File: config.mk
export PLATFORM = asap7
export DESIGN_NAME = load_store_unit
export DESIGN_NICKNAME = d
export VERILOG_FILES = /design/src/rtl/load_store_unit.sv
export SDC_FILE = /design/constraint.sdc
export NUM_CORES = 1
export LEC_CHECK = 0
export BUFFER_PORTS_ARGS = -buffer_cell BUFx4_ASAP7_75t_R
export CAP_MARGIN = 30
export CORE_ASPECT_RATIO = 0.6
export CORE_UTILIZATION = 35
export CORNER = TC
export CTS_CLUSTER_DIAMETER = 20
export CTS_CLUSTER_SIZE = 28
export DETAILED_ROUTE_END_ITERATION = 12
export SLEW_MARGIN = 5
export SYNTH_ARGS = -nofsm -noshare
export SYNTH_HDL_FRONTEND = slang
export SYNTH_SLANG_ARGS = --single-unit
export TNS_END_PERCENT = 5
File: constraint.sdc
# times in ps, capacitances in fF
create_clock -name i_clk -period 580 [get_ports i_clk]
set_clock_uncertainty 10 [all_clocks]
set_input_delay 116 -clock i_clk [delete_from_list [all_inputs] [get_ports i_clk]]
set_output_delay 116 -clock i_clk [all_outputs]
set_load 2 [all_outputs]
File: src/rtl/load_store_unit.sv
// Multi-cycle load/store unit: one request at a time, lane placement, write masks and load extension.
// Optional MISALIGNED_SPLIT_EN: accesses crossing an NB boundary are issued as two aligned beats.
module load_store_unit #(
  parameter int XLEN   = 32,
  parameter int ADDR_W = 32
) (
  input  logic              i_clk,
  input  logic              i_rst_n,
  input  logic              i_req_valid,
  output logic              o_req_ready,
  input  logic              i_req_store,
  input  logic [2:0]        i_req_funct3,
  input  logic [ADDR_W-1:0] i_req_addr,
  input  logic [XLEN-1:0]   i_req_wdata,
  output logic              o_rsp_valid,
  output logic              o_rsp_err,
  output logic [XLEN-1:0]   o_rsp_rdata,
  output logic              o_mem_valid,
  input  logic              i_mem_ready,
  output logic              o_mem_we,
  output logic [ADDR_W-1:0] o_mem_addr,
  output logic [XLEN-1:0]   o_mem_wdata,
  output logic [XLEN/8-1:0] o_mem_wmask,
  input  logic [XLEN-1:0]   i_mem_rdata
);

  localparam int NB  = XLEN / 8;
  localparam int OFS = $clog2(NB);
  localparam int SHW = OFS + 3;
`ifdef MISALIGNED_SPLIT_EN
  localparam int SPAN = 2;
`else
  localparam int SPAN = 1;
`endif

  typedef enum logic [1:0] {
    S_IDLE,
    S_BEAT0,
`ifdef MISALIGNED_SPLIT_EN
    S_BEAT1,
`endif
    S_RESP
  } state_t;

  state_t          r_state;
  logic            r_store;
  logic [2:0]      r_funct3;
  logic [OFS-1:0]  r_off;

  logic [OFS-1:0]       w_off;
  logic [3:0]           w_size;
  logic                 w_illegal;
  logic                 w_err_req;
  logic                 w_last_beat;
  logic [SPAN*XLEN-1:0] w_wdata_sh;
  logic [SPAN*NB-1:0]   w_size_ones;
  logic [SPAN*NB-1:0]   w_wmask_sh;
  logic [SPAN*XLEN-1:0] w_rd_pair;
  logic [XLEN-1:0]      w_field;
  logic [6:0]           w_nbits;
  logic [XLEN-1:0]      w_keep;
  logic [SHW-1:0]       w_sign_idx;
  logic                 w_sign;
  logic [XLEN-1:0]      w_ext;

  assign w_off  = i_req_addr[OFS-1:0];
  assign w_size = 4'd1 << i_req_funct3[1:0];

  always_comb begin
    w_illegal = i_req_store ? i_req_funct3[2] : (i_req_funct3 == 3'b111);
    if (XLEN == 32 && (i_req_funct3[1:0] == 2'b11 || i_req_funct3 == 3'b110))
      w_illegal = 1'b1;
  end

`ifdef MISALIGNED_SPLIT_EN
  logic            r_split;
  logic [XLEN-1:0] r_lo;
  logic [XLEN-1:0] r_wdata_hi;
  logic [NB-1:0]   r_wmask_hi;
  logic [4:0]      w_end;
  logic            w_split;

  assign w_end       = 5'(w_off) + 5'(w_size);
  assign w_split     = w_end > 5'(NB);
  assign w_err_req   = w_illegal;
  assign w_last_beat = (r_state == S_BEAT1) || !r_split;
  assign w_rd_pair   = (r_state == S_BEAT1) ? {i_mem_rdata, r_lo} : {{XLEN{1'b0}}, i_mem_rdata};
`else
  logic w_misalign;

  assign w_misalign  = (4'(w_off) & (w_size - 4'd1)) != 4'd0;
  assign w_err_req   = w_illegal | w_misalign;
  assign w_last_beat = 1'b1;
  assign w_rd_pair   = i_mem_rdata;
`endif

  // Store data and mask are shifted into a (possibly two-beat) lane window once, at accept time.
  assign w_wdata_sh  = (SPAN*XLEN)'(i_req_wdata) << {w_off, 3'b000};
  assign w_size_ones = ~({(SPAN*NB){1'b1}} << w_size);
  assign w_wmask_sh  = w_size_ones << w_off;

  assign w_field    = XLEN'(w_rd_pair >> {r_off, 3'b000});
  assign w_nbits    = 7'd8 << r_funct3[1:0];
  assign w_keep     = ~({XLEN{1'b1}} << w_nbits);
  assign w_sign_idx = SHW'(w_nbits - 7'd1);
  assign w_sign     = ~r_funct3[2] & w_field[w_sign_idx];
  assign w_ext      = (w_field & w_keep) | (~w_keep & {XLEN{w_sign}});

  always_ff @(posedge i_clk or negedge i_rst_n) begin
    if (!i_rst_n) begin
      r_state     <= S_IDLE;
      r_store     <= 1'b0;
      r_funct3    <= 3'b000;
      r_off       <= '0;
      o_req_ready <= 1'b1;
      o_rsp_valid <= 1'b0;
      o_rsp_err   <= 1'b0;
      o_rsp_rdata <= '0;
      o_mem_valid <= 1'b0;
      o_mem_we    <= 1'b0;
      o_mem_addr  <= '0;
      o_mem_wdata <= '0;
      o_mem_wmask <= '0;
`ifdef MISALIGNED_SPLIT_EN
      r_split     <= 1'b0;
      r_lo        <= '0;
      r_wdata_hi  <= '0;
      r_wmask_hi  <= '0;
`endif
    end else begin
      case (r_state)
        S_IDLE: begin
          if (i_req_valid) begin
            o_req_ready <= 1'b0;
            r_store     <= i_req_store;
            r_funct3    <= i_req_funct3;
            r_off       <= w_off;
            if (w_err_req) begin
              r_state     <= S_RESP;
              o_rsp_valid <= 1'b1;
              o_rsp_err   <= 1'b1;
              o_rsp_rdata <= '0;
            end else begin
              r_state     <= S_BEAT0;
              o_mem_valid <= 1'b1;
              o_mem_we    <= i_req_store;
              o_mem_addr  <= {i_req_addr[ADDR_W-1:OFS], {OFS{1'b0}}};
              o_mem_wdata <= w_wdata_sh[XLEN-1:0];
              o_mem_wmask <= i_req_store ? w_wmask_sh[NB-1:0] : '0;
`ifdef MISALIGNED_SPLIT_EN
              r_split     <= w_split;
              r_wdata_hi  <= w_wdata_sh[2*XLEN-1:XLEN];
              r_wmask_hi  <= i_req_store ? w_wmask_sh[2*NB-1:NB] : '0;
`endif
            end
          end
        end
`ifdef MISALIGNED_SPLIT_EN
        S_BEAT0, S_BEAT1: begin
`else
        S_BEAT0: begin
`endif
          if (i_mem_ready) begin
            if (w_last_beat) begin
              r_state     <= S_RESP;
              o_mem_valid <= 1'b0;
              o_mem_we    <= 1'b0;
              o_mem_wmask <= '0;
              o_rsp_valid <= 1'b1;
              o_rsp_err   <= 1'b0;
              o_rsp_rdata <= r_store ? '0 : w_ext;
            end
`ifdef MISALIGNED_SPLIT_EN
            else begin
              r_state     <= S_BEAT1;
              r_lo        <= i_mem_rdata;
              o_mem_addr  <= o_mem_addr + ADDR_W'(NB);
              o_mem_wdata <= r_wdata_hi;
              o_mem_wmask <= r_wmask_hi;
            end
`endif
          end
        end
        S_RESP: begin
          r_state     <= S_IDLE;
          o_req_ready <= 1'b1;
          o_rsp_valid <= 1'b0;
          o_rsp_err   <= 1'b0;
          o_rsp_rdata <= '0;
        end
        default: r_state <= S_IDLE;
      endcase
    end
  end

endmodule

==> results of run 1 <==
area by class of cell:
| cell class | instances | area [sq um] |
|---|---|---|
| clock buffer | 11 | 1.20 |
| clock inverter | 5 | 1.02 |
| fill | 1313 | 126 |
| inverter | 125 | 5.53 |
| multi-input combinational | 352 | 34.9 |
| sequential | 111 | 42.1 |
| tap | 88 | 2.57 |
| tie | 113 | 4.94 |
| timing repair buffer | 210 | 21.4 |
worst max-delay path, delay by kind of cell (launching register included):
family | cells | cell delay (ps)
flip-flops | 1 | 60
AND/OR/NAND/NOR | 1 | 56
buffers and inverters | 2 | 110
AO/OA/AOI/OAI | 3 | 135
worst paths after layout:
| check | start | end | slack (ps) | depth (start not counted) |
|---|---|---|---|---|
| max in group asynchronous | i_rst_n | o_mem_addr[11] | 375 | 2 |
| setup / recovery | r_off[0] | o_rsp_rdata[18] | 182 | 6 |
| hold reg to reg | o_mem_valid | o_mem_valid | 47 | 1 |
| min in group asynchronous | i_rst_n | o_rsp_rdata[1] | 59 | 1 |
| hold / removal | o_mem_valid | o_mem_valid | 47 | 1 |
| setup reg to reg | r_off[0] | o_rsp_rdata[18] | 182 | 6 |
metrics by stage:
| step | cell area (sq um) | instances | hold WS, ps |
|---|---|---|---|
| floorplan | 90.8 | 740 | 45.0 |
| global placement | 111 | 999 | 47.3 |
| detailed placement | 111 | 999 | 47.7 |
| CTS | 114 | 1015 | 47.3 |
| global route | 114 | 1015 | 49.9 |
| finish | 114 | 1015 | 47.5 |
report_power, final:
part / switching, uW / internal, uW
Sequential: 21.9 / 255
Combinational: 168 / 187
Clock: 83.2 / 43.9
layer usage:
| metal | up-vias | share of wire |
|---|---|---|
| M5 | 0 | 0.069 |
| M2 | 3738 | 0.46 |
| M6 | 0 | 0 |
| M3 | 453 | 0.37 |
| M4 | 157 | 0.10 |
| M1 | 2534 | - |
| M7 | - | 0 |
sequential cells by signal (all words and copies together), names as in the netlist:
name,cells
o_mem_addr,30
o_mem_valid,1
o_mem_wdata,32
o_mem_we,1
o_mem_wmask,4
o_req_ready,1
o_rsp_err,1
o_rsp_rdata,32
o_rsp_valid,1
r_funct3,3
r_off,2
r_state,2
r_store,1
cells by family (layout without fill, tap and decap cells):
group	Yosys count	count (layout)	share of synthesized area
simple gates	149	149	0.156
buf+inv	164	351	0.103
compound gates	203	203	0.250
flops	111	111	0.489
other cells	2	113	0.00102
cell usage in the layout (no fill, tap or decap), types with 3 or more instances in the layout:
master,netlist,routed
NOR2x1,9,9
OA21x2,13,13
AO32x1,9,9
AO221x2,10,10
AND3x1,19,19
AO22x1,14,14
INVx1,123,123
TIEHIx1,1,111
OA211x2,19,19
OR3x1,3,3
AND2x2,81,81
NAND2x1,13,13
AO221x1,15,15
DFFASRHQNx1,111,111
OAI21x1,3,3
BUFx4,0,215
OR2x2,17,17
AO21x1,116,116
BUFx3,2,3
==> results.yml, run 1 <==
clocking:
  clock_sinks: 111
  clk_latency_ps: 72
  cts_buffers: 9
  cts_buffer_depth: 2
  cts_setup_buffers: 0
  root_buffer: "BUFx4"
  cts_hold_buf: 0
  htreeDepth: 3
  postCtsResizedCells: 0
  cts_tree: "done"
  cts.clk_slew.worst_paths_ps: 34
power_and_ir_drop:
  p_total_uw: 760
  leakagePower_uw: 0.0871
  peakVddDrop_uv: 1870
  power_density_nw_per_um2: 6690
synth:
  seq_area_frac_synth: 0.489
  syn_inst: 629
  yosysMostFrequentCell: "INVx1"
  synth.distinct_cells: 33
  syn_avg_cell_area_sq_um: 0.137
  yosysWarnings: 1
  synthTopCellsByArea: "DFFASRHQNx1 49%, AO21x1 12%, AND2x2 8.2%, INVx1 6.3%, BUFx2 2.7%"
  ys_seq_elements: 111
  syn_area_sq_um: 86.0
  synth_common_cells: "123 x INVx1, 116 x AO21x1, 111 x DFFASRHQNx1"
  synth_flop_cell: "DFFASRHQNx1"
  synth_top_cell_by_area: "DFFASRHQNx1"
  synth_top_area_share: 0.489
  synth_async_sr_flop_share: 1.00
global_routing:
  use_m3: 0.128
  grtUsagem4: 0.0406
  busiest_layer: "M2"
  grt_pass1_vias: 6049
  track_usage: 0.0877
  grt_pass1_wl_microns: 3430
  grt-ovfl-total: 0
  grt_max_degree: 80
  use_m2: 0.231
finish:
  fin_nets: 1026
  area_growth_pct: 32.2
  drive_gt1_frac: 0.405
  final_util: 0.474
  antenna_cells: 0
critical_path:
  crit_type: "flop to flop"
  cp.required_ps: 621
  slowest_delay_ps: 64
  endpoint_kind: "flop"
  cpMaxStageDelayCell: "INVx1"
  worstPathCellList: "BUFx3, INVx1, AO211x2, AND4x1, OA21x2, AO221x2"
  worstPathArrival_ps: 439
  startpoint_type: "flop"
  critPathMaxFanout: 34
floorplan:
  die_w_microns: 22.2
  fp.coreArea_sq_um: 240
  die_area_sq_um: 314
  start_util: 0.358
  die_h_microns: 14.1
  num_io_pins: 209
  rows: 44
sta:
  fin_crit_sh: 0.686
  fin_crit_ps: 398
  slew_headroom: 0.277
  timing.final.ws_setup_ps: 182
  setup_viol: 0
  drv_slew: 0
  rsz0062_at_grt: "no"
  worst_pin_slew_ps: 231
  tns_ps: 0
  fmax_mhz: 2510
  hold_violations: 0
detailed_routing:
  routed_wl_microns: 2290
  m2_length_microns: 1040
  first_iter_violations: 191
  first_pass_iters: 4
  routedWlPerCell_microns: 2.26
  vias: 6882
  final_antenna_net_count: 0
  wl_m4_microns: 239
  routed_via_density: 6.78
  drc: 0
  route.m3.wl_microns: 852
placement:
  dp_slack_ps: 135
  portBuffers: 206
  routabilityCongestion: 0.556
  hpwl_microns: 1720
flow_run:
  cap_violations: 0
status:
  status: "complete, no violations"
min_path:
  hold_path_class: "flop to flop"
(Power assumes the default switching activity.)
==> inputs of run 2 (changes only) <==
- clock period: 580 -> 400 ps (I/O delays scaled with it)
==> run 2 against run 1 <==
  * Core utilization rose by 0.46 points
  * Combinational power increased by 46%
  * First-iteration DRC count rose by 1.0%
  * Largest cell class unchanged
  * Critical path type unchanged
  * Critical path depth decreased by 1
  * Sequential power up 47%
  * Final cell count grew 1.3%
  * Total power is 46% higher
  * Routed wire length grew 2.0%
  * Clock power up 49%
  * Sequential share of layout area decreased by 0.35 points
  * Count of clock-buffer cells in the layout grew 1
==> results.yml, run 2 (synthesized netlist as in run 1, its figures left out) <==
status:
  status: "complete, no violations"
power_and_ir_drop:
  leakagePower_uw: 0.0896
  switching_share: 0.354
  peakVddDrop_uv: 2830
  power_density_nw_per_um2: 9700
  p_int_uw: 720
  pwr-share-comb: 0.466
  p_switching_uw: 394
  power_frac_clock: 0.170
  seqPwrFrac: 0.364
sta:
  tns_ps: 0
  fin_crit_ps: 351
  rsz0062_at_grt: "no"
  slew_headroom: 0.372
  timing.final.ws_setup_ps: 49.0
  setup_viol: 0
  fin_crit_sh: 0.877
  fmax_mhz: 2850
  drv_slew: 0
  worst_pin_slew_ps: 201
  hold_violations: 0
detailed_routing:
  m2_length_microns: 1070
  routed_wl_microns: 2340
  drc: 0
  vias: 7053
  routedWlPerCell_microns: 2.28
  final_antenna_net_count: 0
  first_iter_violations: 193
  first_pass_iters: 4
  route.m3.wl_microns: 857
  routed_via_density: 6.86
  wl_m4_microns: 253
floorplan:
  die_h_microns: 14.1
  rows: 44
  die_area_sq_um: 314
  fp.coreArea_sq_um: 240
  die_w_microns: 22.2
  num_io_pins: 209
  start_util: 0.358
placement:
  hpwl_microns: 1790
  dp_slack_ps: 41.6
  routabilityCongestion: 0.568
  portBuffers: 206
critical_path:
  r2r_slack_ps: 49
  endpoint_kind: "flop"
  critPathMaxFanout: 16
  worstPathArrival_ps: 393
  crit_type: "flop to flop"
  startpoint_type: "flop"
  cp.required_ps: 442
min_path:
  hold_path_class: "input pin to asynchronous set/reset pin"
finish:
  reg_top3: "o_mem_wdata (32), o_rsp_rdata (32), o_mem_addr (30)"
  multiInputGateArea_sq_um: 34.9
  drive_gt1_frac: 0.413
  antenna_cells: 0
  layout_commonest_cell: "BUFx4"
  fillers: 1311
  seq_area_sq_um: 42.1
  fin_nets: 1039
  final_cell_mix: "215 x BUFx4, 123 x INVx1, 116 x AO21x1"
  area_growth_pct: 33.5
clocking:
  root_buffer: "BUFx4"
  cts_hold_buf: 0
  cts_setup_buffers: 0
  cts_tree: "done"
  cts_buffers: 9
  cts.clk_slew.worst_paths_ps: 31
  htreeDepth: 3
  cts_buffer_depth: 2
  postCtsResizedCells: 0
  clock_sinks: 111
  clk_latency_ps: 72
flow_run:
  cap_violations: 0
global_routing:
  grt_pass1_vias: 6065
  track_usage: 0.0887
  grt_pass1_wl_microns: 3450
  grt-ovfl-total: 0
  grt_max_degree: 58
run 2: cell count changes in the layout (fill, tap and decap cells not counted), sizes merged:
cell / delta
CKINVDC: -2
BUF: +14
INV: +1
run 2: worst max-delay path: stages, from the launching register on:
cell and delay, ps:
DFFASRHQNx1 110, INVx1 31, AO211x2 31, AND4x1 55, OA21x2 54, AO221x2 36
run 2: power by group through the flow:
stage | Clock (uW) | Combinational, uW | Sequential, uW
after floorplan | 0 | 319 | 409
after global placement | 0 | 522 | 414
after detailed placement | 0 | 521 | 415
after CTS | 192 | 523 | 406
after global routing | 201 | 545 | 410
final | 189 | 519 | 406
run 2: cell type report:
class / count / area share
Multi-Input combinational cell: 352 / 0.304
Timing Repair Buffer: 223 / 0.199
Inverter: 125 / 0.0481
Tie cell: 113 / 0.0431
Clock buffer: 12 / 0.0126
Sequential cell: 111 / 0.367
Clock inverter: 4 / 0.00381
Tap cell: 88 / 0.0224
run 2: per-stage QoR:
step	hold WS, ps	std cells	instance area, sq um	util	total power, uW
after floorplan	43.3	740	90.8	-	728
after global placement	47.4	1012	113	0.471	936
after detailed placement	47.2	1012	113	0.471	936
after CTS	16.1	1028	115	0.478	1120
after global routing	7.35	1028	115	0.478	1160
final	8.02	1028	115	0.478	1110
run 2: final timing paths:
| kind | start | endpoint | depth (start not counted) |
|---|---|---|---|
| hold reg to reg | o_mem_valid | o_mem_valid | 1 |
| hold / removal | i_rst_n | o_rsp_rdata[18] | 1 |
| setup / recovery | r_off[0] | o_rsp_rdata[18] | 5 |
| max in group asynchronous | i_rst_n | r_funct3[0] | 2 |
| min in group i_clk | i_req_store | r_store | 2 |
| setup reg to reg | r_off[0] | o_rsp_rdata[18] | 5 |
run 2: per-layer routing:
metal | part of all wire | GRT usage
M5 | 0.069 | 0.0391
M6 | 0 | 0
M4 | 0.11 | 0.0383
M3 | 0.37 | 0.128
M7 | 0 | 0
M2 | 0.46 | 0.237
